--- src/rtl/tart_vis_window.sv ---
// Windowed visibility correlator for 1-bit complex samples: per-pair agreement
// counters over a programmable window, snapshotted into a streamed readout bank.

module tart_vis_pair #(
    parameter int WIDTH = 32,
    parameter int IBITS = 5,
    parameter int ACCUM = 18,
    parameter int K     = 0
) (
    input  logic             clock,
    input  logic             reset_n,
    input  logic             en_i,
    input  logic             acc_i,
    input  logic             start_i,
    input  logic             end_i,
    input  logic             we_i,
    input  logic [IBITS-1:0] a_i,
    input  logic [IBITS-1:0] b_i,
    input  logic [WIDTH-1:0] re_i,
    input  logic [WIDTH-1:0] im_i,
    output logic [ACCUM-1:0] sum_re_o,
    output logic [ACCUM-1:0] sum_im_o
);
    localparam logic [IBITS-1:0] RST_B = IBITS'((K + 1) % WIDTH);

    logic [IBITS-1:0] sh_a_q, sh_b_q, act_a_q, act_b_q, a, b;
    logic [ACCUM-1:0] acc_re_q, acc_im_q;
    logic             ra, rb, ia, ib;
    logic [1:0]       inc_re, inc_im;

    always_comb begin
        // The first sample of a window already uses the table it is about to latch.
        a        = start_i ? sh_a_q : act_a_q;
        b        = start_i ? sh_b_q : act_b_q;
        ra       = re_i[a];
        rb       = re_i[b];
        ia       = im_i[a];
        ib       = im_i[b];
        inc_re   = {1'b0, ra == rb} + {1'b0, ia == ib};
        inc_im   = {1'b0, ia == rb} + {1'b0, ra != ib};
        sum_re_o = acc_re_q + ACCUM'(inc_re);
        sum_im_o = acc_im_q + ACCUM'(inc_im);
    end

    always_ff @(posedge clock or negedge reset_n) begin
        if (!reset_n) begin
            sh_a_q   <= '0;
            sh_b_q   <= RST_B;
            act_a_q  <= '0;
            act_b_q  <= RST_B;
            acc_re_q <= '0;
            acc_im_q <= '0;
        end else begin
            if (we_i) begin
                sh_a_q <= a_i;
                sh_b_q <= b_i;
            end
            if (start_i) begin
                act_a_q <= sh_a_q;
                act_b_q <= sh_b_q;
            end
            if (!en_i || (acc_i && end_i)) begin
                acc_re_q <= '0;
                acc_im_q <= '0;
            end else if (acc_i) begin
                acc_re_q <= sum_re_o;
                acc_im_q <= sum_im_o;
            end
        end
    end
endmodule

module tart_vis_window #(
    parameter int WIDTH = 32,
    parameter int PAIRS = 8,
    parameter int COUNT = 15,
    parameter int ACCUM = 18,
    parameter int IBITS = $clog2(WIDTH),
    parameter int PBITS = (PAIRS > 1) ? $clog2(PAIRS) : 1
) (
    input  logic             clock,
    input  logic             reset_n,
    input  logic             en_i,
    input  logic             valid_i,
    input  logic [WIDTH-1:0] re_i,
    input  logic [WIDTH-1:0] im_i,
    input  logic [COUNT-1:0] cfg_len_i,
    input  logic             cfg_we_i,
    input  logic [PBITS-1:0] cfg_idx_i,
    input  logic [IBITS-1:0] cfg_a_i,
    input  logic [IBITS-1:0] cfg_b_i,
    output logic             m_valid_o,
    input  logic             m_ready_i,
    output logic [ACCUM-1:0] m_data_o,
    output logic             m_last_o,
    output logic             busy_o,
    output logic             ovf_o,
    input  logic             clr_ovf_i
);
    localparam int WORDS = 2 * PAIRS;
    localparam int IDXW  = $clog2(WORDS);

    generate
        if (ACCUM < COUNT + 2) begin : g_bad_accum
            $error("tart_vis_window: ACCUM must be >= COUNT+2");
        end
    endgenerate

    typedef enum logic {IDLE, SEND} state_t;

    state_t                       state_q;
    logic [IDXW-1:0]              idx_q;
    logic [ACCUM-1:0]             data_q;
    logic                         last_q, ovf_q;
    logic [COUNT-1:0]             cnt_q, len_q, eff_len;
    logic [PAIRS-1:0][ACCUM-1:0]  sum_re, sum_im, snap_re_q, snap_im_q;
    logic                         accept, start, win_end, last_hs, load;

    assign accept  = valid_i && en_i;
    assign start   = accept && (cnt_q == '0);
    assign eff_len = (cnt_q == '0) ? cfg_len_i : len_q;
    assign win_end = accept && (cnt_q == eff_len);
    assign last_hs = (state_q == SEND) && m_ready_i && last_q;
    // A window closing exactly on the last handshake chains straight into a new frame.
    assign load    = win_end && ((state_q == IDLE) || last_hs);

    genvar k;
    generate
        for (k = 0; k < PAIRS; k++) begin : g_pair
            tart_vis_pair #(.WIDTH(WIDTH), .IBITS(IBITS), .ACCUM(ACCUM), .K(k)) u_pair (
                .clock   (clock),
                .reset_n (reset_n),
                .en_i    (en_i),
                .acc_i   (accept),
                .start_i (start),
                .end_i   (win_end),
                .we_i    (cfg_we_i && (cfg_idx_i == PBITS'(k))),
                .a_i     (cfg_a_i),
                .b_i     (cfg_b_i),
                .re_i    (re_i),
                .im_i    (im_i),
                .sum_re_o(sum_re[k]),
                .sum_im_o(sum_im[k])
            );
        end
    endgenerate

    function automatic logic [ACCUM-1:0] word_of(input logic [IDXW-1:0] w);
        logic [PBITS-1:0] p;
        p = PBITS'(w >> 1);
        return w[0] ? snap_im_q[p] : snap_re_q[p];
    endfunction

    always_ff @(posedge clock or negedge reset_n) begin
        if (!reset_n) begin
            cnt_q <= '0;
            len_q <= '0;
        end else if (!en_i) begin
            cnt_q <= '0;
        end else if (accept) begin
            cnt_q <= win_end ? '0 : cnt_q + 1'b1;
            if (start) len_q <= cfg_len_i;
        end
    end

    always_ff @(posedge clock or negedge reset_n) begin
        if (!reset_n) begin
            snap_re_q <= '0;
            snap_im_q <= '0;
            ovf_q     <= 1'b0;
        end else begin
            if (load) begin
                snap_re_q <= sum_re;
                snap_im_q <= sum_im;
            end
            if (win_end && (state_q == SEND) && !last_hs) ovf_q <= 1'b1;
            else if (clr_ovf_i)                           ovf_q <= 1'b0;
        end
    end

    always_ff @(posedge clock or negedge reset_n) begin
        if (!reset_n) begin
            state_q <= IDLE;
            idx_q   <= '0;
            data_q  <= '0;
            last_q  <= 1'b0;
        end else begin
            case (state_q)
                IDLE: if (load) begin
                    state_q <= SEND;
                    idx_q   <= '0;
                    data_q  <= sum_re[0];
                    last_q  <= 1'b0;
                end
                SEND: if (load) begin
                    idx_q   <= '0;
                    data_q  <= sum_re[0];
                    last_q  <= 1'b0;
                end else if (m_ready_i) begin
                    if (last_q) begin
                        state_q <= IDLE;
                        last_q  <= 1'b0;
                    end else begin
                        idx_q  <= idx_q + 1'b1;
                        data_q <= word_of(idx_q + 1'b1);
                        last_q <= ((idx_q + 1'b1) == IDXW'(WORDS - 1));
                    end
                end
                default: state_q <= IDLE;
            endcase
        end
    end

    assign m_valid_o = (state_q == SEND);
    assign busy_o    = (state_q == SEND);
    assign m_data_o  = data_q;
    assign m_last_o  = last_q;
    assign ovf_o     = ovf_q;
endmodule

--- config.mk ---
export PLATFORM = asap7
export DESIGN_NAME = tart_vis_window
export DESIGN_NICKNAME = d
export VERILOG_FILES = /design/src/rtl/tart_vis_window.sv
export SDC_FILE = /design/constraint.sdc
export NUM_CORES = 2
export LEC_CHECK = 0
export CELL_PAD_IN_SITES_DETAIL_PLACEMENT = 1
export CELL_PAD_IN_SITES_GLOBAL_PLACEMENT = 2
export CORE_MARGIN = 1
export CORE_UTILIZATION = 44
export CORNER = TC
export DETAILED_ROUTE_END_ITERATION = 10
export DONT_BUFFER_PORTS = 1
export PLACE_DENSITY_LB_ADDON = 0.12
export SLEW_MARGIN = 20
export SYNTH_ARGS = -nofsm -noshare
export SYNTH_HDL_FRONTEND = slang
export SYNTH_SLANG_ARGS = --single-unit
export TNS_END_PERCENT = 1
--- constraint.sdc ---
# times in ps, capacitances in fF
create_clock -name clock -period 1260 [get_ports clock]
set_input_delay 63 -clock clock [delete_from_list [all_inputs] [get_ports clock]]
set_output_delay 63 -clock clock [all_outputs]
set_load 2 [all_outputs]
Word level (Yosys, flattened, before mapping) --
Index checks and enable logic that the tools add are counted.
Word-level totals: bits in registers 791, output and inout bits 22, word-level logic and storage cells 339
Operators by class: add/sub/neg operators 34, magnitude comparators 17, eq/ne operators 45, mux-type cells 143, bitwise operators 1, reductions and logical operators 28
Operators with widths (number):
- two-way mux 18 bit | 39
- adder 18 x 2 -> 18 bit | 16
- binary-select mux 1 bit (select 5 bit) | 32
- binary-select mux 18 bit (select 3 bit) | 2
- < comparator 5 x 6 -> 1 bit, second input constant | 16
- two-way mux 5 bit | 16
- two-way mux 15 bit | 4
- two-way mux 1 bit | 42
- case mux 18 bit (2 select lines) | 1
- adder 1 x 1 -> 2 bit | 16
- equality test 1 bit | 24
- logical AND 1 bit | 17
- two-way mux 4 bit | 4
- adder 15 x 1 -> 15 bit, second input constant | 1
- equality test 15 bit | 1
- zero test 15 bit | 1
- equality test 3 bit, second input constant | 4
- inequality test 1 bit | 8
- case mux 4 bit (2 select lines) | 1
- equality test 3 x 2 -> 1 bit, second input constant | 2
- inequality test 3 x 2 -> 1 bit, second input constant | 2
- AND reduction 3 bit | 2
- adder 4 x 1 -> 4 bit, second input constant | 1
- equality test 4 bit, second input constant | 1
- other kinds (11) | 15

Logic depth before layout (Yosys ltp) --
word-level depth 10, gate-level depth with buffers 27, depth with buffers taken out 20

By module --
From an unflattened synthesis, not the netlist that was laid out.
Second synthesis, totals: cell total of the unflattened synthesis 7081, area, all modules 905.608 um^2
By module, submodules not included:
- tart_vis_pair at g_pair[1].u_pair ... | instances 6, cells an instance 655, area an instance 79.636 um^2
- tart_vis_window | instances 1, cells an instance 1846, area an instance 267.893 um^2
- tart_vis_pair at g_pair[0].u_pair | instances 1, cells an instance 666, area an instance 80.496 um^2
- tart_vis_pair at g_pair[2].u_pair | instances 1, cells an instance 639, area an instance 79.403 um^2

Worst setup path before layout --
Ideal clock, no wire load.
path type reg2reg, start reg cnt_q[2], end reg snap_re_q[53] (netlist bit), library setup time 18.8 ps, arrival time 924.0 ps, required time 1241.2 ps, setup slack 317.2 ps, stages on the path, launching flop included 26, path buffers 6, period minus slack after synthesis 942.8 ps, cell sequence DFFASRHQNx1 > BUFx3 > AND4x1 > NAND2x2 > BUFx6f > BUFx6f > BUFx4f > OR4x1 > AO221x1 > OA33x2 > OA211x2 > OA211x2 > AO21x1 > XNOR2x2 > FAx1 > OR4x1 > BUFx3 > OR4x1 > OR4x1 > OR3x1 > OR2x2 > BUFx3 > OR3x2 > OR3x1 > XOR2x2 > OA21x2
Between the ends: longest elaborated chain between the ends 8, elaborated cells between the ends (all ways) 20, those cells by class 2 x add/sub; 3 x eq/ne; 11 x mux; 4 x reduce/logical
RTL lines:
- start, declared | line 115 | logic [COUNT-1:0] cnt_q, len_q, eff_len;
- start signal, assigned | line 161 | cnt_q <= win_end ? '0 : cnt_q + 1'b1;
- zero test 15 bit | line 120, 121
- logical AND 1 bit | line 120 | assign start = accept && (cnt_q == '0);
- two-way mux 5 bit, on equally long branches
- binary-select mux 1 bit (select 5 bit), on equally long branches
- two-way mux 1 bit, on equally long branches
- equality test 1 bit | line 39 | inc_re = {1'b0, ra == rb} + {1'b0, ia == ib};
- adder 1 x 1 -> 2 bit | line 39
- adder 18 x 2 -> 18 bit | line 41 | sum_re_o = acc_re_q + ACCUM'(inc_re);
- end signal, assigned | line 173 | snap_re_q <= sum_re;
- end, declared | line 116 | logic [PAIRS-1:0][ACCUM-1:0] sum_re, sum_im, snap_re_q, snap_im_q;
Several ways; a longest one is shown, not always the timed one. The select of a mux whose other input is x is not followed. A chain may end at the register's enable or synchronous reset.

Worst setup path after layout --
start reg cnt_q[10], end reg snap_re_q[35] (netlist bit)
The elaborated chain is that of the path after synthesis.

==> results.md <==
* Depth of the worst register-to-register path at 20
* Post-layout util at 46.88%
* First-pass GRT wire length at 38.33 mm
* Placer congestion estimate at between 0.6 and 0.7
* WS Path Type: register to register
* CP Launch Type: register
* Area Growth Syn to Fin at 5.867%
* DR iter-0 viols at 2,146
* Arr. time, crit path at ~1200 ps
* Clock buffer depth at 3
* Ant diodes at 0
* Top FF cell, synth: DFFASRHQNx1
* HPWL Detailed at approximately 17 mm
* Routed Antenna Nets at 0
* Hold Path End: g_pair[3].u_pair.acc_im_q[10]$_DFFE_PN0P_
* CP required at roughly 1300 ps
* Rows at ~160
* RSZ-0062 raised after global routing: false
* Die H at between 40 and 50 um
* Full die area at about 2100 um2
* Outcome: complete, no violations
* IO Pins at 121
* Post-synthesis cell type count at between 50 and 60
* Number of global-route vias before repair at 59.12k
* FF-to-FF End: snap_re_q[35]$_DFFE_PN0P_
* Die width at approximately 46 um
* Min Clock Period, post-route at roughly 1200 ps
* R2R setup slack at around 110 ps
* Cells after synthesis at roughly 6.4k
* Via count at around 67k
* Worst flop-to-flop path startpoint: cnt_q[10]$_DFFE_PN0P_
* Power density cells at 4814 nW/um2
* Root Driver: BUFx16f
* DP Cell Count at about 7.1k
* Clock transition at path regs at around 17 ps
* Slew @ Worst Pin at just over 300 ps
* Leakage at between 600 and 700 nW
* Total CTS buffers at 49
* HP Start: en_i
* DP Area at about 850 um2
* Final-report hold violation count at 0
* Final number of max-transition violations at 0
* Peak VDD IR at between 3000 and 4000 uV
* GRT Residual Overflow at 0
* Cell taking the most area after synthesis: DFFASRHQNx1
* Synth warn at 1
* Wirelength, routed at 27.16 mm
* Pre-antenna DRT Iters at 6
* H-tree levels at 2
* Mean Syn Cell Area at approximately 0.13 um2
* # setup viols final at 0
* Post-layout net count at between 6k and 7k
* Fin Setup TNS at 0 ps
* Vias per cell at 9.242
* GR Util All Layers at roughly 15%
* Fin Hold WS at 14.45 ps
* Fmax at around 870 MHz
* Proportion of layout cells with a drive suffix above 1 at 27.29%
* Synth Cell Area at roughly 840 um2
* Layout Cells excl Fill at a little over 7k
* Fin area at around 890 um2
* Max-Cap Viols at 0
* Largest net degree at the start of global routing at about 200
* DRC violation count after routing at 0
* Worst Skew at about 14 ps
* CP Capture Type: register
* Crit share post-route at between 90% and 100%
* Clock Latency Late Sink at ~100 ps
* HP Class: input pin to register
* Drt wl/cell at 3.737 um
* Port Buffers at 0
* Asr flop ratio synth at 100.0%
* Critical path peak fanout at 31
* Post-CTS Setup Inserts at 0
* Hold path cells at 3
* Register area share after synthesis at 35.70%
* Yosys reg bits at between 700 and 800
* Fill cells at approximately 12k
* Area share of the largest cell type after synthesis at between 30% and 40%
* Core area at around 1900 um2
* Slew HR at under 10%
* Leading cell types by total area after synthesis: DFFASRHQNx1 36%, AO21x1 9.6%, OA21x2 8.4%
* CTS sink cnt at roughly 800
* Initial Util at ~44%
* CTS tree: built
==> layout by cell type (no fill, tap or decap), types with 7 or more instances in the layout <==
cell,instances
AOI211x1,21
OA31x2,36
OR2x2,110
AO32x1,54
OA211x2,197
INVx2,13
DFFASRHQNx1,791
NAND2x1,424
XNOR2x2,61
BUFx3,66
OR4x1,91
INVx3,7
NOR2x1,144
TIEHIx1,791
BUFx2,101
XOR2x2,75
BUFx6f,17
OAI22x1,30
INVx1,407
OA33x2,74
AO21x1,917
BUFx10,12
OR5x1,24
AND2x2,189
XNOR2x1,11
BUFx24,59
AO31x2,29
OR3x1,288
OA21x2,694
AND3x1,483
AO211x2,9
AO221x1,49
FAx1,16
AOI21x1,61
AND4x1,79
OA22x2,36
OAI21x1,283
AO22x1,13
AO33x2,8
OA221x2,35
==> repair_timing <==
action / CTS / global route
hold buffers: 91 / 0
gates resized for setup: 0 / 0
hold endpoints to repair: 254 / 0
==> critical path, stage by stage, from the launching register on <==
cell         delay, ps
DFFASRHQNx1         93
AND4x2              52
AND2x2              72
AND4x2              92
OR2x2               45
INVx1               82
AO221x1             55
OA211x2             36
AO221x1             32
OA22x2              29
XNOR2x2             33
FAx1                41
OR4x1               72
OR4x1               68
OR4x1               64
OR3x1               49
OR2x2               39
OR3x1               46
OR3x1               44
XOR2x2              38
OA21x2              20
==> metal layers <==
| layer | GRT usage (%) | wire [um] | vias to the layer above |
|---|---|---|---|
| M1 | - | - | 22900 |
| M4 | 4.029 | 3081 | 534 |
| M6 | 0.02917 | 24 | 9 |
| M7 | 0.1947 | 41 | - |
| M2 | 34.76 | 9698 | 39170 |
| M3 | 30.73 | 13280 | 4512 |
| M5 | 3.693 | 1034 | 27 |
==> state kept, by name, summed over array words and instances (netlist names) <==
signal and cells:
idx_q 4, len_q 15, ovf_o 1, snap_re_q 144, g_pair.u_pair.acc_im_q 144, snap_im_q 144, g_pair.u_pair.sh_b_q 40, g_pair.u_pair.sh_a_q 40
m_data_o 18, g_pair.u_pair.act_a_q 40, g_pair.u_pair.act_b_q 40, cnt_q 15, busy_o 1, m_last_o 1, g_pair.u_pair.acc_re_q 144
==> cells by family after synthesis <==
| group | after synthesis | synth area share (%) |
|---|---|---|
| AOI/OAI and AO/OA | 2557 | 33.47 |
| and+or+nand+nor | 1859 | 19.92 |
| buffers and inverters | 996 | 7.693 |
| DFF | 791 | 35.70 |
| xor gates and xnor gates | 147 | 2.826 |
| adders and majority gates | 16 | 0.3888 |
| other | 1 | 0.005208 |
==> report_power, final <==
part           switching, W  internal, W
combinational       0.00149      0.00124
sequential         0.000108     0.000709
clock              0.000300     0.000433
total               0.00190      0.00238
==> final cells by class <==
| type | count | area [um2] | area share, % |
|---|---|---|---|
| Inverter | 421 | 18.63 | 2.095 |
| Tie cell | 791 | 34.60 | 3.891 |
| Timing Repair Buffer | 192 | 22.06 | 2.481 |
| Tap cell | 403 | 11.75 | 1.322 |
| Clock buffer | 72 | 24.12 | 2.712 |
| Clock inverter | 18 | 2.770 | 0.3115 |
| Multi-Input combinational cell | 4579 | 475.4 | 53.47 |
| Sequential cell | 791 | 299.9 | 33.72 |
==> cell usage after synthesis (75+ instances only) <==
library cell	count
BUFx2	444
OR3x1	288
DFFASRHQNx1	791
AND3x1	483
OA21x2	694
INVx1	407
OA211x2	197
NAND2x1	424
AO21x1	918
AND4x1	79
XOR2x2	75
NOR2x1	144
AND2x2	189
BUFx3	90
OAI21x1	283
OR4x1	91
OR2x2	110
==> worst max-delay path by stage <==
| stage | end | depth (start not counted) | startpoint |
|---|---|---|---|
| final | snap_re_q[35]$_DFFE_PN0P_ | 20 | cnt_q[10]$_DFFE_PN0P_ |
| after CTS | snap_re_q[35]$_DFFE_PN0P_ | 20 | cnt_q[10]$_DFFE_PN0P_ |
| after global placement | snap_re_q[35]$_DFFE_PN0P_ | 20 | cnt_q[10]$_DFFE_PN0P_ |
| after detailed placement | snap_re_q[35]$_DFFE_PN0P_ | 20 | cnt_q[10]$_DFFE_PN0P_ |
| after global routing | snap_re_q[35]$_DFFE_PN0P_ | 20 | cnt_q[10]$_DFFE_PN0P_ |
| after floorplan | snap_re_q[53]$_DFFE_PN0P_ | 25 | cnt_q[2]$_DFFE_PN0P_ |
==> metrics by stage <==
step / worst slack [ps] / power (W)
2_1_floorplan: 317.2 / 0.003137
3_3_place_gp: 146.5 / 0.003499
3_5_place_dp: 128.5 / 0.003518
4_1_cts: 117.8 / 0.004265
5_1_grt: 87.66 / 0.004416
6_report: 107.2 / 0.004280
Note: power is estimated with default switching activity, not from simulation.
